$ cat src/rtl/mem_sequencer.sv
`default_nettype none
// ============================================================================
// Module      : mem_sequencer
// Description : Sequences single-word writes and 1..16 word read bursts onto
//               a synchronous, active-low-enabled memory port.
// Revision    : 1.0 - initial release
// ============================================================================
module mem_sequencer #(
    parameter int AddrWidth = 8,
    parameter int DataWidth = 16
) (
    input  logic                 Clk,
    input  logic                 Reset,
    input  logic                 Req,
    input  logic                 Wr,
    input  logic [AddrWidth-1:0] Req_Addr,
    input  logic [DataWidth-1:0] Req_Data,
    input  logic [3:0]           Burst_Len,
    output logic                 Ready,
    output logic [DataWidth-1:0] Rd_Data,
    output logic                 Rd_Valid,
    output logic                 Rd_Last,
    output logic                 Wr_Done,
    output logic [AddrWidth-1:0] Mem_Addr,
    output logic [DataWidth-1:0] Mem_DIn,
    input  logic [DataWidth-1:0] Mem_DOut,
    output logic                 Mem_Write_EN,
    output logic                 Mem_En
);

    localparam logic [1:0] c_IDLE  = 2'd0;
    localparam logic [1:0] c_READ  = 2'd1;
    localparam logic [1:0] c_WRITE = 2'd2;

    logic [1:0] r_state;
    logic [3:0] r_remaining;

    always_ff @(posedge Clk) begin
        if (Reset) begin
            r_state      <= c_IDLE;
            r_remaining  <= 4'd0;
            Ready        <= 1'b1;
            Mem_En       <= 1'b1;
            Mem_Write_EN <= 1'b1;
            Rd_Valid     <= 1'b0;
            Rd_Last      <= 1'b0;
            Wr_Done      <= 1'b0;
            Mem_Addr     <= '0;
            Mem_DIn      <= '0;
            Rd_Data      <= '0;
        end else begin
            // Status strobes are pulses: cleared unless re-asserted below.
            Rd_Valid <= 1'b0;
            Rd_Last  <= 1'b0;
            Wr_Done  <= 1'b0;

            case (r_state)
                c_IDLE: begin
                    if (Req && Ready) begin
                        Mem_Addr <= Req_Addr;
                        Mem_En   <= 1'b0;
                        Ready    <= 1'b0;
                        if (Wr) begin
                            Mem_DIn      <= Req_Data;
                            Mem_Write_EN <= 1'b0;
                            r_state      <= c_WRITE;
                        end else begin
                            Mem_Write_EN <= 1'b1;
                            r_remaining  <= Burst_Len;
                            r_state      <= c_READ;
                        end
                    end
                end

                c_READ: begin
                    // Memory presented the word for Mem_Addr on the last falling edge.
                    Rd_Data  <= Mem_DOut;
                    Rd_Valid <= 1'b1;
                    if (r_remaining != 4'd0) begin
                        Mem_Addr    <= Mem_Addr + 1'b1;
                        r_remaining <= r_remaining - 4'd1;
                    end else begin
                        Rd_Last <= 1'b1;
                        Mem_En  <= 1'b1;
                        Ready   <= 1'b1;
                        r_state <= c_IDLE;
                    end
                end

                c_WRITE: begin
                    Mem_En       <= 1'b1;
                    Mem_Write_EN <= 1'b1;
                    Wr_Done      <= 1'b1;
                    Ready        <= 1'b1;
                    r_state      <= c_IDLE;
                end

                default: begin
                    Mem_En       <= 1'b1;
                    Mem_Write_EN <= 1'b1;
                    Ready        <= 1'b1;
                    r_state      <= c_IDLE;
                end
            endcase
        end
    end

endmodule
`default_nettype wire

$ cat config.mk
export PLATFORM = ihp-sg13g2
export DESIGN_NAME = mem_sequencer
export DESIGN_NICKNAME = d
export VERILOG_FILES = /design/src/rtl/mem_sequencer.sv
export SDC_FILE = /design/constraint.sdc
export NUM_CORES = 1
export LEC_CHECK = 0
export BUFFER_PORTS_ARGS = -buffer_cell sg13g2_buf_2
export CAP_MARGIN = 20
export CORE_AREA = 24 24 132 135
export CTS_CLUSTER_SIZE = 8
export DETAILED_ROUTE_END_ITERATION = 16
export DIE_AREA = 0 0 156 159
export GPL_ROUTABILITY_DRIVEN = 0
export PLACE_DENSITY = 0.65
export SYNTH_ARGS = -nofsm -noshare
export SYNTH_HDL_FRONTEND = slang
export SYNTH_SLANG_ARGS = --single-unit
$ cat constraint.sdc
create_clock -name Clk -period 1.2 [get_ports Clk]
set_input_delay 0.12 -clock Clk [delete_from_list [all_inputs] [get_ports Clk]]
set_output_delay 0.12 -clock Clk [all_outputs]
set_load 0.05 [all_outputs]
After elaboration in Yosys (flattened, before gate mapping) --
Cells that the tools add are included.
Word-level totals: register bits after elaboration 51, output and inout bits 46, word-level logic and storage cells 49
Cells by class: $add $sub $neg 2, equal/unequal tests 6, muxes and demuxes 20, bitwise logic cells 1, reductions and logical operators 10
Operators by type and width (count):
- 8-bit two-way mux | 2
- 8-bit one-hot mux with 2 select lines | 1
- 4-bit two-way mux | 3
- 8-bit by 1-bit adder with 8-bit output, second input constant | 1
- 2-bit != test, second input constant | 4
- 4-bit one-hot mux with 2 select lines | 1
- 1-bit two-way mux | 7
- 2-bit two-way mux | 3
- 3-bit AND reduction | 2
- 1-bit one-hot mux with 2 select lines | 2
- 2-bit one-hot mux with 2 select lines | 1
- 2-bit AND reduction | 2
- 4-bit AND reduction | 1
- 4-bit nonzero test | 1
- 4-bit by 1-bit subtractor with 4-bit output, second input constant | 1
- 2-bit by 1-bit == test with 1-bit output, second input constant | 1
- 2-bit == test, second input constant | 1
- 2-bit logical NOT | 1
- 2-bit nonzero test | 1
- 2-bit OR reduction | 1
- 1-bit logical AND | 1
- 1-bit inverter | 1

Longest topological paths before layout --
depth in word-level cells 3, mapped depth 6

Worst setup path after synthesis --
No wires, ideal clock.
path kind flip-flop to flip-flop, from register Mem_En (netlist name), to register Mem_DIn[2], library setup time 0.126 ns, arrival time 1.033 ns, data required time 1.074 ns, path slack 0.041 ns, stages on the path, launching flop included 6, path buffers 1, period minus slack after synthesis 1.159 ns, path through dfrbpq_1 > nand3b_1 > nor3_2 > buf_8 > nand2b_1 > a21oi_2
RTL lines:
- to (signal assigned) | RTL line 64 | Mem_DIn <= Req_Data;
- to (decl) | RTL line 25 | output logic [DataWidth-1:0] Mem_DIn,

Worst setup path in the final report --
from register r_remaining[0], to register r_remaining[1]
On the way: word-level cells in the longest chain between the ends 3, elaborated cells on any way between the ends 6
RTL lines:
- from (decl) | RTL line 36 | logic [3:0] r_remaining;
- from (signal assigned) | RTL line 69 | r_remaining <= Burst_Len;
- from (signal assigned) | RTL line 81 | r_remaining <= r_remaining - 4'd1;
- 4-bit by 1-bit subtractor with 4-bit output or 4-bit nonzero test (tied branches) | RTL line 81, 79
- 4-bit two-way mux or 2-bit != test (tied branches)
- 4-bit one-hot mux with 2 select lines or 4-bit AND reduction (tied branches)
Several ways; a longest one is shown, not always the timed one. The select of a mux whose other input is x is not followed. A chain may end at the register's enable or synchronous reset.

==> metrics.md <==
| Metric | Value |
|---|---|
| Status | finished clean |
| Fin area | 6100 sq um |
| Die Area | 24800 sq um |
| Final hold vios | 0 |
| Drt first pass iters | 4 |
| Tapcells inserted | 0 |
| Max frequency | 0.8877 GHz |
| Minimum clock period | 1.126 ns |
| Core area | 11430 sq um |
| NumNets Final | between 500 and 600 |
| Period utilisation layout | 93.87% |
| Die Span X | approximately 160 microns |
| Worst-Skew Late Latency | 0.23 ns |
| IO Pins | 94 |
| # DRC | 0 |
| Library cells used by synthesis | 28 |
| Seq/Total Area, Yosys | 54.82% |
| Tot GR Track Use | 5.684% |
| WS Path Type | register to register |
| CTS Buf Count | 9 |
| Leakage power | 356.0 nW |
| Metal2 WL | between 5000 and 6000 microns |
| Die height | 159 microns |
| Yosys warning count | 1 |
| Clock root buffer | buf_4 |
| Area grow syn2layout | 33.84% |
| Via density | 5.068 |
| PortBufs | between 90 and 100 |
| Metal3 wire len | around 4500 microns |
| Initial antenna violation count | 0 |
| Post-synthesis compound-gate area fraction | between 15 and 20% |
| XOR/XNOR Fraction of Synth Area | 0% |
| Yosys reg bits | between 50 and 60 |
| Longest Clk Path Bufs | 2 |
| Post-synthesis simple-gate area fraction | 23.29% |
| Starting DRT DRC Count | 96 |
| DR WL Metal4 | 234 microns |
| First-pass GRT wire length | 15790 microns |
| Startpoint types | register |
| Critical Path, Cell by Cell | buf_1 -> nor4_1 -> nor2_1 -> buf_1 -> o21ai_1 -> a21o_1 |
| Largest family of logic cells by synthesized area | simple AND/OR/NAND/NOR gates |
| Max VDD drop | about 5.5 mV |
| Arrival time at the worst endpoint | 1.24 ns |
| Hold buffers post-CTS | 0 |
| Worst Tran Pin Value | 0.2685 ns |
| Antenna Cells | 0 |
| HPWL Detailed | roughly 8600 microns |
| Final setup viols | 0 |
| Post-Synthesis Cell Area | 4558 sq um |
| Layout fillers | 681 |
| Post-Synthesis Cells | 277 |
| Mux contribution to synthesized area | 0% |
| Top Metal Used | Metal4 |
| Vias in the first global route | 2395 |
| Most used cell, CP | buf_1 |
| Clock Sinks | 51 |
| Crit path max fanout | 6 |
| Antenna Violating Nets Remaining | 0 |
| Pin count of the biggest net entering global routing | 9 |
| Slew margin rel. | 89.29% |
| Avg WL per Cell | approximately 23 microns |
| Slowest stage delay, CP | roughly 0.28 ns |
| Reg2Reg Setup Slack | 0.07 ns |
| Via count | 2321 |
| Clock transition time at the flip-flop clock pins of the worst setup and hold paths | 0.05 ns |
| Crit path setup slack, layout | ~0.074 ns |
| Post-DP Area | slightly below 6000 sq um |
| Worst path slowest cell | nor4_1 |
| Layout cell share with drive strength beyond 1 | 25.76% |
| Buf/Inv on CP | 2 |
| Delay-heaviest family, CP | simple AND/OR/NAND/NOR gates |
| Starting Density | 39.87% |
| Critical Path End Type | register |
| Power Density | around 590 nW/um^2 |
| GR Overflow Total | 0 |
| H-tree depth | 3 |
| Max-fanout violation count | 0 |
| Row cnt | 28 |
| Worst hold path type | input port to register |
| CTS tree | built |
| Worst EP required | 1.31 ns |
| Hold WS | 0.05613 ns |
| Clock skew | 0.005029 ns |
| Max Transition Viols Final | 0 |
| Post-Place Worst Slack | -0.07042 ns |
| Syn Area/Cell | 16.45 sq um |
| Final wirelength | 10380 microns |
| Max-cap violations | 0 |
==> power by group <==
| part | total [mW] | switching [mW] | internal (mW) |
|---|---|---|---|
| combinational | 0.532 | 0.326 | 0.207 |
| clock | 0.649 | 0.360 | 0.289 |
| sequential | 2.44 | 0.0383 | 2.40 |
==> state kept, by name (all words and copies together) (netlist names) <==
name,count
r_remaining,4
Rd_Valid,1
Wr_Done,1
Mem_En,1
Rd_Last,1
Mem_Write_EN,1
Mem_DIn,16
r_state,2
Rd_Data,16
Mem_Addr,8
==> metrics by stage <==
step | setup TNS (ns) | power, mW | instances | utilization (%)
after CTS | 0 | 3.657 | 453 | 52.95
after floorplan | 0 | 2.812 | 327 | -
after global placement | 0 | 2.982 | 437 | 51.43
after global routing | -0.007602 | 3.786 | 458 | 53.37
final | 0 | 3.619 | 458 | 53.37
after detailed placement | -0.2708 | 2.993 | 438 | 51.49
==> final timing paths <==
| path | depth (start not counted) | to | start |
|---|---|---|---|
| setup / recovery | 6 | r_remaining[1]$_SDFFE_PP0P_ | r_remaining[0]$_SDFFE_PP0P_ |
| hold / removal | 3 | Mem_DIn[10]$_SDFFE_PP0P_ | Req_Data[10] |
| setup reg to reg | 6 | r_remaining[1]$_SDFFE_PP0P_ | r_remaining[0]$_SDFFE_PP0P_ |
| hold reg to reg | 2 | Rd_Data[8]$_SDFFE_PP0P_ | Rd_Data[8]$_SDFFE_PP0P_ |
==> worst register-to-register path, delay by kind of cell, from the launching register on <==
family | cells | stage delay [ns]
and+or+nand+nor | 2 | 0.38
buffers and inverters | 2 | 0.22
AOI/OAI and AO/OA | 2 | 0.23
DFF | 1 | 0.18
==> per-layer routing <==
metal   track usage, %  vias to the layer above
Metal5               0                        -
Metal4          0.2334                        0
Metal3           8.863                       44
Metal2           14.16                      996
Metal1               -                     1281
==> cells in the final DEF (no fill, tap or decap) <==
| master | n |
|---|---|
| or3_1 | 3 |
| and4_1 | 1 |
| nand2b_2 | 1 |
| nand3b_1 | 4 |
| and2_1 | 4 |
| nand4_1 | 2 |
| tiehi | 51 |
| buf_2 | 100 |
| or4_1 | 1 |
| and3_1 | 1 |
| buf_8 | 3 |
| nor2b_1 | 9 |
| dfrbpq_1 | 50 |
| buf_4 | 10 |
| nand3_1 | 3 |
| nand2b_1 | 18 |
| a21oi_1 | 43 |
| dfrbpq_2 | 1 |
| a22oi_1 | 2 |
| a21o_1 | 8 |
| buf_1 | 33 |
| inv_1 | 11 |
| o21ai_1 | 15 |
| nor2_1 | 9 |
| a221oi_1 | 5 |
| a21oi_2 | 1 |
| nor3_2 | 1 |
| nor3_1 | 5 |
| nand2_1 | 60 |
| nor2b_2 | 1 |
| or2_1 | 1 |
| nor4_1 | 1 |
==> Yosys cell counts, drive strengths merged <==
library cell  number  area (sq um)
nor2               9         65.32
dfrbpq            51          2498
nand2             60         435.5
nor2b             10         90.72
tiehi              1         7.258
and2               4         36.29
and4               1         14.52
a21o               8         101.6
nand3b             4         50.80
a221oi             5         72.58
nand3              3         27.22
a21oi             44         404.6
nand2b            19         172.4
or4                1         14.52
o21ai             15         136.1
nor4               1         10.89
or2                1         9.072
a22oi              2         21.70
buf               20         221.4
inv                6         32.66
nor3               6         61.69
or3                3         38.10
nand4              2         21.77
and3               1         12.70
==> cells by family after synthesis <==
family	count (synthesis)
and+or+nand+nor	125
AOI/OAI and AO/OA	74
DFF	51
buffers and inverters	26
other	1
==> repair_timing <==
item,in CTS,in global routing
pin swaps,1,3
hold endpoints to repair,0,0
endpoints found under the setup margin,4,24
gates resized for setup,0,3
setup buffers,1,5
==> final cells by class <==
cell class / instances / area (sq um) / share of cell area, %
flip-flops and latches: 51 / 2500 / 40.99
multi-input cells: 199 / 1807 / 29.63
repair buffers: 137 / 1232 / 20.20
tie cells: 51 / 370.1 / 6.068
clock buffers: 9 / 130.6 / 2.142
inverters: 6 / 32.66 / 0.5354
clock inverters: 5 / 27.22 / 0.4462
(Power assumes the default switching activity.)
